--- src/rtl/tenkey_scan.sv ---
// tenkey_scan: 4x3 active-low keypad scanner with frame-based debounce.
// Drives one column low at a time, collects a 12-position frame, classifies
// it (none / single key / multiple keys), debounces on identical frames and
// emits one registered single-cycle code per accepted press.
module tenkey_scan #(
   parameter int SCAN_DIV = 16,
   parameter int DEBOUNCE = 4
) (
   input  logic       clk,
   input  logic       rst_n,
   input  logic [3:0] row,
   output logic [2:0] col,
   output logic [9:0] tenkey,
   output logic       close,
   output logic       clear,
   output logic       key_down
);

   localparam int               DIV_W    = (SCAN_DIV > 2) ? $clog2(SCAN_DIV) : 1;
   localparam logic [DIV_W-1:0] DIV_LAST = DIV_W'(SCAN_DIV - 1);
   localparam logic [3:0]       DEB_MAX  = 4'(DEBOUNCE);

   typedef enum logic [1:0] {CLS_NONE, CLS_KEY, CLS_MULTI} cls_t;
   typedef enum logic {ST_IDLE, ST_HELD} state_t;

   // scan and frame state
   logic [DIV_W-1:0] div_q, div_d;
   logic [2:0]       col_q, col_d;
   logic [11:0]      frame_q, frame_d;
   // debounce state
   cls_t             prev_cls_q, prev_cls_d;
   logic [3:0]       prev_key_q, prev_key_d;
   logic [3:0]       stab_q, stab_d;
   // FSM and registered outputs
   state_t           state_q, state_d;
   logic [9:0]       tenkey_q, tenkey_d;
   logic             close_q, close_d;
   logic             clear_q, clear_d;
   logic             key_down_q, key_down_d;

   logic             sample_now;
   logic             frame_end;
   logic [1:0]       col_idx;
   logic [11:0]      frame_now;
   logic [3:0]       pop_cnt;
   logic [3:0]       key_idx;
   logic [3:0]       key_cmp;
   cls_t             cls_now;

   // Column index of the currently driven strobe
   always_comb begin
      col_idx = 2'd0;
      unique case (col_q)
         3'b110:  col_idx = 2'd0;
         3'b101:  col_idx = 2'd1;
         3'b011:  col_idx = 2'd2;
         default: col_idx = 2'd0;
      endcase
   end

   assign sample_now = (div_q == DIV_LAST);
   assign frame_end  = sample_now && (col_q == 3'b011);

   // Frame view including the rows sampled this cycle; position = row*3 + col
   for (genvar gi = 0; gi < 12; gi++) begin : g_pos
      assign frame_now[gi] = (sample_now && (col_idx == 2'(gi % 3))) ? ~row[gi / 3]
                                                                      : frame_q[gi];
   end

   // Count pressed positions and locate the (single) pressed one
   always_comb begin
      pop_cnt = 4'd0;
      key_idx = 4'd0;
      for (int i = 0; i < 12; i++) begin
         if (frame_now[i]) begin
            pop_cnt = pop_cnt + 4'd1;
            key_idx = 4'(i);
         end
      end
      if (pop_cnt == 4'd0) begin
         cls_now = CLS_NONE;
      end else if (pop_cnt == 4'd1) begin
         cls_now = CLS_KEY;
      end else begin
         cls_now = CLS_MULTI;
      end
      // key code only distinguishes frames of class KEY
      key_cmp = (cls_now == CLS_KEY) ? key_idx : 4'd0;
   end

   // Column rotation, frame capture and stability counting
   always_comb begin
      div_d      = div_q + DIV_W'(1);
      col_d      = col_q;
      frame_d    = frame_q;
      prev_cls_d = prev_cls_q;
      prev_key_d = prev_key_q;
      stab_d     = stab_q;
      if (sample_now) begin
         div_d   = '0;
         col_d   = {col_q[1:0], col_q[2]};
         frame_d = frame_now;
      end
      if (frame_end) begin
         if ((cls_now == prev_cls_q) && (key_cmp == prev_key_q)) begin
            stab_d = (stab_q >= DEB_MAX) ? DEB_MAX : stab_q + 4'd1;
         end else begin
            stab_d = 4'd1;
         end
         prev_cls_d = cls_now;
         prev_key_d = key_cmp;
      end
   end

   // Press/release FSM; decides once per frame and emits a one-cycle code
   always_comb begin
      state_d  = state_q;
      tenkey_d = 10'd0;
      close_d  = 1'b0;
      clear_d  = 1'b0;
      if (frame_end) begin
         unique case (state_q)
            ST_IDLE: begin
               if ((cls_now == CLS_KEY) && (stab_d == DEB_MAX)) begin
                  state_d = ST_HELD;
                  unique case (key_idx)
                     4'd9:    close_d  = 1'b1;
                     4'd10:   tenkey_d = 10'b00_0000_0001;
                     4'd11:   clear_d  = 1'b1;
                     default: tenkey_d = 10'b00_0000_0001 << (key_idx + 4'd1);
                  endcase
               end
            end
            ST_HELD: begin
               if ((cls_now == CLS_NONE) && (stab_d == DEB_MAX)) begin
                  state_d = ST_IDLE;
               end
            end
            default: state_d = ST_IDLE;
         endcase
      end
      key_down_d = (state_d == ST_HELD);
   end

   // State registers
   always_ff @(posedge clk or negedge rst_n) begin
      if (!rst_n) begin
         div_q      <= '0;
         col_q      <= 3'b110;
         frame_q    <= 12'd0;
         prev_cls_q <= CLS_NONE;
         prev_key_q <= 4'd0;
         stab_q     <= 4'd0;
         state_q    <= ST_IDLE;
         tenkey_q   <= 10'd0;
         close_q    <= 1'b0;
         clear_q    <= 1'b0;
         key_down_q <= 1'b0;
      end else begin
         div_q      <= div_d;
         col_q      <= col_d;
         frame_q    <= frame_d;
         prev_cls_q <= prev_cls_d;
         prev_key_q <= prev_key_d;
         stab_q     <= stab_d;
         state_q    <= state_d;
         tenkey_q   <= tenkey_d;
         close_q    <= close_d;
         clear_q    <= clear_d;
         key_down_q <= key_down_d;
      end
   end

   assign col      = col_q;
   assign tenkey   = tenkey_q;
   assign close    = close_q;
   assign clear    = clear_q;
   assign key_down = key_down_q;

endmodule

--- config.mk ---
export PLATFORM = asap7
export DESIGN_NAME = tenkey_scan
export DESIGN_NICKNAME = d
export VERILOG_FILES = /design/src/rtl/tenkey_scan.sv
export SDC_FILE = /design/constraint.sdc
export NUM_CORES = 1
export LEC_CHECK = 0
export ABC_AREA = 1
export CORE_ASPECT_RATIO = 1.2
export CORE_MARGIN = 1
export CORE_UTILIZATION = 55
export CORNER = BC
export CTS_CLUSTER_SIZE = 24
export DETAILED_ROUTE_END_ITERATION = 12
export DONT_BUFFER_PORTS = 1
export PLACE_DENSITY = 0.76
export SKIP_CTS_REPAIR_TIMING = 1
export SYNTH_ARGS = -nofsm -noshare
export SYNTH_HDL_FRONTEND = slang
export SYNTH_SLANG_ARGS = --single-unit
--- constraint.sdc ---
# times in ps, capacitances in fF
create_clock -name clk -period 460 [get_ports clk]
set_input_delay 69 -clock clk [delete_from_list [all_inputs] [get_ports clk]]
set_output_delay 69 -clock clk [all_outputs]
set_load 10 [all_outputs]
==> results of run 1 <==
==> per-stage QoR <==
stage               hold WS, ps  std cells
floorplan                  37.4        395
CTS                        7.02        523
detailed placement         44.7        516
global route               4.23        538
global placement           44.5        516
finish                     7.57        538
==> report_power, final <==
part / total [mW] / internal, mW / switching [mW] / leakage (nW)
clock network: 0.0869 / 0.0441 / 0.0427 / 0.674
logic: 0.0402 / 0.0151 / 0.0251 / 30.9
registers: 0.0924 / 0.0920 / 0.000324 / 4.69
==> routing by layer <==
metal | vias up | global-route usage [%]
M7 | - | 0
M6 | 0 | 0
M5 | 0 | 1.94
M4 | 14 | 2.08
M3 | 103 | 16.7
M2 | 1780 | 17.2
M1 | 1301 | -
==> cells by family (layout without fill, tap and decap cells) <==
family / count (synthesis) / count (layout) / share of synthesized area [%]
buffers and inverters: 72 / 141 / 8.46
adders and majority gates: 1 / 1 / 0.424
AOI/OAI and AO/OA: 116 / 116 / 26.7
other: 1 / 42 / 0.0909
and+or+nand+nor: 113 / 113 / 28.1
xor gates and xnor gates: 9 / 9 / 3.09
DFF: 42 / 42 / 33.1
==> sequential cells by signal, indices dropped and copies added (netlist names) <==
| name | count |
|---|---|
| key_down | 1 |
| div_q | 4 |
| frame_q | 12 |
| tenkey | 10 |
| col | 3 |
| close | 1 |
| prev_cls_q | 2 |
| prev_key_q | 4 |
| clear | 1 |
| stab_q | 4 |
==> worst max-delay path: cells and delay by family, from the launching register on <==
kind                   cells  cell delay, ps
flip-flops                 1              55
AO/OA/AOI/OAI             13             198
XOR/XNOR                   1              31
buffers and inverters      5              67
AND/OR/NAND/NOR            9             154
==> layout by cell type, fill, tap and decap left out, drive strengths merged <==
cell	netlist	final
NAND3	19	19
OAI21	46	46
INV	58	58
XOR2	6	6
DFFASRHQN	42	42
OA21	6	6
TIEHI	1	42
NAND2	28	28
NOR2	37	37
AND2	15	15
OA211	2	2
AO21	20	20
FA	1	1
AND3	11	11
XNOR2	3	3
BUF	14	83
AOI21	42	42
NOR3	3	3
==> path summary, 6_finish.rpt <==
path,to,slack (ps),depth (start not counted),from
max reg2reg,tenkey[6],-58,28,col[2]
max in group asynchronous,col[1],427,0,rst_n
min reg2reg,stab_q[3],45,1,stab_q[3]
min,frame_q[6],8,0,rst_n
min in group clk,clear,20,1,row[3]
max,tenkey[6],-58,28,col[2]
==> final cells by class <==
cell class / instances / area [µm²]
fill: 436 / 25.7
multi-input combinational: 239 / 28.3
inverter: 58 / 2.93
tie: 42 / 1.84
sequential: 42 / 15.9
clock buffer: 7 / 0.831
tap: 74 / 2.16
timing repair buffer: 76 / 7.06
==> flow_metrics.env, run 1 <==
export IMPL_path_clk_slew_ps=27
export IMPL_finalPower_mw=0.219
export IMPL_violations="negative setup slack"
export IMPL_yosysSeqAreaShare_pct=33.1
export IMPL_io_pins=22
export IMPL_syn_inst=354
export IMPL_grt_use_total_pct=7.82
export IMPL_via_count=3198
export IMPL_grt_setup_unrepaired="true"
export IMPL_setup_violations=15
export IMPL_tritoncts="built"
export IMPL_grt_pass1_wl_um=1330
export IMPL_syn2layout_area_growth_pct=22.7
export IMPL_synth_area_leaders="DFFASRHQNx1, OAI21x1, AOI21x1"
export IMPL_avgRoutedWirePerCell_um=1.44
export IMPL_slew_limit_headroom_pct=78.4
export IMPL_syn_area_um2=48.1
export IMPL_hp_class="input pin to async pin"
export IMPL_drive_gt1_share_pct=33.6
export IMPL_viasPerCell=5.94
export IMPL_finalHoldViolCount=0
export IMPL_critPathKind="flop to flop"
export IMPL_nNetsFinal=471
export IMPL_grt_pass1_vias=3073
export IMPL_routed_top_layer="M5"
export IMPL_wirelength_um=774
export IMPL_pre_cts_slack_ps=-51.4
export IMPL_coreArea_um2=84.7
export IMPL_period_share_pct=113
export IMPL_wl_m4_um=57
export IMPL_dp_hpwl_um=628
export IMPL_overflow=0
export IMPL_m3_length_um=428
export IMPL_synth_top_area_cell="DFFASRHQNx1"
export IMPL_io_buffers=0
export IMPL_antenna_cells=0
export IMPL_dieArea_um2=129
export IMPL_clock_sinks=42
export IMPL_drtIter0Drc=73
export IMPL_crit_path_top_delay_cell="DFFASRHQNx1"
export IMPL_die_w_um=10.5
export IMPL_crit_path_end_kind="flop"
export IMPL_outcome="complete, but fails checks"
export IMPL_die_y_um=12.2
export IMPL_ys_warn_count=1
export IMPL_path_max_fanout=7
export IMPL_p_per_area_nw_per_um2=3720
export IMPL_ys_ff_latch=42
export IMPL_dr_pass1_iters=4
export IMPL_synth_common_cells="INVx1, OAI21x1, AOI21x1, DFFASRHQNx1, NOR2x1"
export IMPL_finish_utilization_pct=69.7
export IMPL_avgSynthCellArea_um2=0.136
export IMPL_crit_required_ps=496
export IMPL_yosysMostFrequentCell="INVx1"
export IMPL_power_leakage_nw=36.3
export IMPL_fin_setup_tns_ps=-719
export IMPL_cts_root_buffer="BUFx2"
export IMPL_fmax_ghz=1.93
export IMPL_synth_top_area_share_pct=33.1
export IMPL_start_kind="flop"
export IMPL_synth_cell_type_count=27
export IMPL_finalMaxSlewViolations=0
export IMPL_crit_top_cell="OAI21x1"
export IMPL_grt_max_degree=43
export IMPL_placed_cell_area_um2=56.7
export IMPL_ys_dominant_reg_cell="DFFASRHQNx1"
export IMPL_route_detailed_drc=0
export IMPL_ant_nets=0
export IMPL_wl_m2_um=272
export IMPL_place_congestion=0.559
export IMPL_htreeDepth=2
export IMPL_cts_buffers=5
export IMPL_timing_final_crit_period_ps=518
export IMPL_fp_row_count=37
export IMPL_fin_ws_ps=-57.9
export IMPL_arrival_ps=553
export IMPL_clk_latency_ps=40
export IMPL_postLayoutCellArea_um2=59.0
export IMPL_start_util_pct=56.8
export IMPL_worstMarginPinSlew_ps=69.1
export IMPL_max_stage_delay_ps=55
export IMPL_max_cap_violations=0
export IMPL_synthArstFlopShare_pct=100
export IMPL_vdd_drop_max_mv=1.16
export IMPL_cts_buffer_depth=2
export IMPL_skew_ps=3.60
Power figures use the tool's default switching activity.
==> run 2, diff against run 1 <==
- PLACE_DENSITY: 0.76 -> 0.73
- clock period: 460 -> 608 ps (I/O delays scaled with it)
==> run 2 against run 1 <==
The flow now finishes without violations. Combinational power down 39%. Critical path depth down 1. Maximum frequency down 11%. Design area down 12%. Count of clock-buffer cells in the layout down 1. Global-route usage down 0.45 points. Setup slack better by 84 ps. Utilization down 8.6 points. First-iteration DRC count down 14%. Sequential power down 24%. Routed wire length down 9.4%. Critical path type unchanged. Critical endpoint is now tenkey[5]. Largest cell class unchanged.
==> flow_metrics.env, run 2 (same netlist as run 1, synthesis figures left out) <==
export IMPL_outcome="finished clean"
export IMPL_io_buffers=0
export IMPL_grt_pass1_vias=2878
export IMPL_start_util_pct=56.8
export IMPL_hp_class="input pin to async pin"
export IMPL_dieArea_um2=129
export IMPL_path_max_fanout=11
export IMPL_coreArea_um2=84.7
export IMPL_endpoint="tenkey[5]"
export IMPL_ff2ff_path_depth=27
export IMPL_cts_buffer_depth=2
export IMPL_overflow=0
export IMPL_max_cap_violations=0
export IMPL_via_count=2855
export IMPL_crit_path_end_kind="flop"
export IMPL_setup_violations=0
export IMPL_p_per_area_nw_per_um2=2780
export IMPL_htreeDepth=2
export IMPL_drive_gt1_share_pct=19.6
export IMPL_start_kind="flop"
export IMPL_slew_limit_headroom_pct=78.2
export IMPL_finalPower_mw=0.144
export IMPL_wirelength_um=701
export IMPL_period_share_pct=95.7
export IMPL_fillers=488
export IMPL_r2r_slack_ps=26
export IMPL_grt_setup_unrepaired="false"
export IMPL_startpoint="div_q[0]"
export IMPL_regArea_um2=15.9
export IMPL_grt_use_m2_pct=16.1
export IMPL_path_depth=27
export IMPL_crit_required_ps=637
export IMPL_m3_usage_pct=15.5
export IMPL_finalHoldViolCount=0
export IMPL_vdd_drop_max_mv=0.853
export IMPL_finish_utilization_pct=61.1
export IMPL_path_clk_slew_ps=29
export IMPL_multi_input_area_um2=28.1
export IMPL_route_detailed_drc=0
export IMPL_io_pins=22
export IMPL_grt_max_degree=43
export IMPL_final_cell_mix="INVx1, OAI21x1, AOI21x1, DFFASRHQNx1, TIEHIx1"
export IMPL_avgRoutedWirePerCell_um=1.50
export IMPL_crit_path_top_delay_cell="DFFASRHQNx1"
export IMPL_wl_m2_um=268
export IMPL_fp_row_count=37
export IMPL_die_w_um=10.5
export IMPL_clock_sinks=42
export IMPL_top_usage_layer="M2"
export IMPL_nNetsFinal=399
export IMPL_viasPerCell=6.11
export IMPL_die_y_um=12.2
export IMPL_skew_ps=3.64
export IMPL_reg2reg_from="div_q[0]"
export IMPL_drtIter0Drc=63
export IMPL_cts_root_buffer="BUFx2"
export IMPL_ant_nets=0
export IMPL_wl_m4_um=44
export IMPL_max_stage_delay_ps=57
export IMPL_layout_cells_non_filler=467
export IMPL_dp_hpwl_um=595
export IMPL_cts_buffers=5
export IMPL_worstMarginPinSlew_ps=69.8
export IMPL_largest_reg_flops=12
export IMPL_grt_pass1_wl_um=1260
export IMPL_syn2layout_area_growth_pct=7.52
export IMPL_fmax_ghz=1.72
export IMPL_arrival_ps=611
export IMPL_use_m4_pct=2.14
export IMPL_antenna_cells=0
export IMPL_grt_use_total_pct=7.36
export IMPL_critPathKind="flop to flop"
export IMPL_m3_length_um=367
export IMPL_tritoncts="built"
export IMPL_finalMaxSlewViolations=0
export IMPL_dp_cells=459
export IMPL_final_common_cell="INVx1"
export IMPL_clk_latency_ps=40
export IMPL_power_leakage_nw=25.9
export IMPL_place_congestion=0.532
export IMPL_fin_setup_tns_ps=0
export IMPL_timing_final_crit_period_ps=582
export IMPL_crit_top_cell="OAI21x1"
export IMPL_cp_num_buf_inv=3
export IMPL_dr_pass1_iters=2
export IMPL_regMostFlops="frame_q"
export IMPL_cp_top_family="compound AO/OA/AOI/OAI gates"
export IMPL_reg2reg_to="tenkey[5]"
## run 2: changes by cell type in the layout (fill, tap and decap cells not counted), moves of 3 or more
cell	change
BUFx3	-65
BUFx6f	-7
INVx1	+4
NAND2x1	+4
NAND2x2	-4
INVx2	-3
INVx3	+3
## run 2: report_power, final
group          internal [mW]  switching [mW]  leakage, nW  total, mW
Combinational        0.00687          0.0175         20.8     0.0244
Clock                 0.0153          0.0344        0.375     0.0497
Sequential            0.0696        0.000334         4.69     0.0700
Total                 0.0918          0.0522         25.9      0.144
## run 2: stage by stage
step / cell area [µm²] / hold slack, ps / setup WS (ps)
global placement: 51.1 / 41.2 / 42.7
global route: 51.7 / 24.9 / 0.776
floorplan: 49.9 / 39.8 / 84.3
detailed placement: 51.1 / 43.6 / 32.5
CTS: 51.7 / 27.2 / 28.3
finish: 51.7 / 27.8 / 26.2
## run 2: how the worst min path moves through the flow
| stage | to | slack [ps] |
|---|---|---|
| floorplan | div_q[0] | 40 |
| global placement | div_q[0] | 41 |
| detailed placement | div_q[0] | 44 |
| CTS | tenkey[0] | 27 |
| global route | stab_q[3] | 25 |
| finish | tenkey[9] | 28 |
## run 2: layer usage
| metal | up-vias | part of all wire [%] |
|---|---|---|
| M1 | 1159 | - |
| M7 | - | 0 |
| M3 | 85 | 52 |
| M6 | 0 | 0 |
| M5 | 0 | 2.9 |
| M4 | 17 | 6.3 |
| M2 | 1594 | 38 |
## run 2: cell type report
type | count | share of cell area, %
Tie cell | 42 | 3.55
Multi-Input combinational cell | 239 | 54.3
Tap cell | 74 | 4.17
Inverter | 58 | 5.38
Sequential cell | 42 | 30.8
Clock buffer | 6 | 0.846
Timing Repair Buffer | 4 | 0.677
Clock inverter | 2 | 0.310
==> run 3, diff against run 2 <==
- REMOVE_ABC_BUFFERS: default -> 1
==> run 3 against run 2 <==
Clock skew grew 0.62 ps. Critical endpoint is now tenkey[0]. Combinational power is essentially flat. Flip-flop and latch count is the same. Sequential power is essentially flat. Clock power rose by 9.9%. Global-route usage barely moved. Design area rose by 0.11%. Critical path type unchanged. Routed wire length up 0.86%. Sequential share of layout area about the same.
==> flow_metrics.env, run 3 (same netlist as run 1, synthesis figures left out) <==
export IMPL_outcome="finished clean"
export IMPL_ant_nets=0
export IMPL_setup_violations=0
export IMPL_max_stage_delay_ps=56
export IMPL_antenna_cells=0
export IMPL_dieArea_um2=129
export IMPL_hold_ws_ps=24.2
export IMPL_fp_row_count=37
export IMPL_grt_setup_unrepaired="false"
export IMPL_crit_top_cell="OAI21x1"
export IMPL_finalHoldViolCount=0
export IMPL_hp_class="input pin to async pin"
export IMPL_place_congestion=0.536
export IMPL_grt_max_degree=43
export IMPL_cts_buffer_depth=2
export IMPL_skew_ps=4.26
export IMPL_final_cell_mix="INVx1, OAI21x1, AOI21x1, DFFASRHQNx1, TIEHIx1"
export IMPL_nNetsFinal=399
export IMPL_io_pins=22
export IMPL_grt_use_total_pct=7.33
export IMPL_clock_sinks=42
export IMPL_start_kind="flop"
export IMPL_overflow=0
export IMPL_largest_reg_flops=12
export IMPL_p_per_area_nw_per_um2=2880
export IMPL_drive_gt1_share_pct=19.6
export IMPL_avgRoutedWirePerCell_um=1.51
export IMPL_crit_required_ps=637
export IMPL_fin_setup_tns_ps=0
export IMPL_period_share_pct=95.7
export IMPL_die_y_um=12.2
export IMPL_start_util_pct=56.8
export IMPL_grt_pass1_vias=2780
export IMPL_htreeDepth=2
export IMPL_cts_buffers=5
export IMPL_drtIter0Drc=49
export IMPL_max_cap_violations=0
export IMPL_via_count=2899
export IMPL_final_common_cell="INVx1"
export IMPL_wirelength_um=707
export IMPL_viasPerCell=6.21
export IMPL_syn2layout_area_growth_pct=7.64
export IMPL_tritoncts="built"
export IMPL_grt_pass1_wl_um=1240
export IMPL_power_leakage_nw=26.0
export IMPL_die_w_um=10.5
export IMPL_dr_pass1_iters=3
export IMPL_finalPower_mw=0.149
export IMPL_vdd_drop_max_mv=1.00
export IMPL_coreArea_um2=84.7
export IMPL_fmax_ghz=1.72
export IMPL_cts_root_buffer="BUFx2"
export IMPL_dp_hpwl_um=588
export IMPL_timing_final_crit_period_ps=582
export IMPL_path_max_fanout=11
export IMPL_cp_top_family="compound AO/OA/AOI/OAI gates"
export IMPL_slew_limit_headroom_pct=78.5
export IMPL_critPathKind="flop to flop"
export IMPL_worstMarginPinSlew_ps=68.7
export IMPL_path_clk_slew_ps=31
export IMPL_arrival_ps=611
export IMPL_cp_num_buf_inv=3
export IMPL_io_buffers=0
export IMPL_regMostFlops="frame_q"
export IMPL_crit_path_end_kind="flop"
export IMPL_finalMaxSlewViolations=0
export IMPL_clk_latency_ps=43
export IMPL_crit_path_top_delay_cell="DFFASRHQNx1"
export IMPL_route_detailed_drc=0
==> run 3: area by class of cell <==
| type | instances | area (µm²) |
|---|---|---|
| clock buffers | 5 | 0.365 |
| inverters | 58 | 2.78 |
| clock inverters | 3 | 0.292 |
| flip-flops and latches | 42 | 15.9 |
| fillers | 471 | 32.9 |
| tie cells | 42 | 1.84 |
| multi-input cells | 239 | 28.1 |
| repair buffers | 4 | 0.350 |
| well taps | 74 | 2.16 |
==> run 3: path summary, 6_finish.rpt <==
| kind | end | startpoint | depth (start not counted) | slack (ps) |
|---|---|---|---|---|
| max | tenkey[0] | div_q[0] | 27 | 26 |
| min | col[2] | rst_n | 0 | 24 |
| max reg2reg | tenkey[0] | div_q[0] | 27 | 26 |
| min reg2reg | div_q[0] | div_q[0] | 0 | 40 |
| max in group asynchronous | col[1] | rst_n | 0 | 563 |
| min in group clk | clear | row[3] | 1 | 39 |
==> run 3: through the flow <==
stage | cell area, µm² | setup slack [ps] | std cells | util [%]
5_1_grt | 51.8 | 3.18 | 467 | 61.1
6_report | 51.8 | 26.3 | 467 | 61.1
4_1_cts | 51.8 | 30.5 | 467 | 61.1
3_5_place_dp | 51.1 | 35.7 | 459 | 60.4
3_3_place_gp | 51.1 | 42.8 | 459 | 60.4
2_1_floorplan | 48.6 | 43.1 | 381 | -
==> run 3: where the power goes <==
part	total, mW	internal [mW]	switching, mW	leakage (nW)
combinational	0.0245	0.00687	0.0176	20.8
sequential	0.0700	0.0697	0.000332	4.69
clock	0.0546	0.0154	0.0392	0.446
total	0.149	0.0919	0.0571	26.0
==> run 3: routing by layer <==
layer	GRT usage (%)	wire length, µm
M2	15.8	262
M3	15.7	379
M4	2.18	52
M5	1.90	13
M6	0	0
M7	0	0
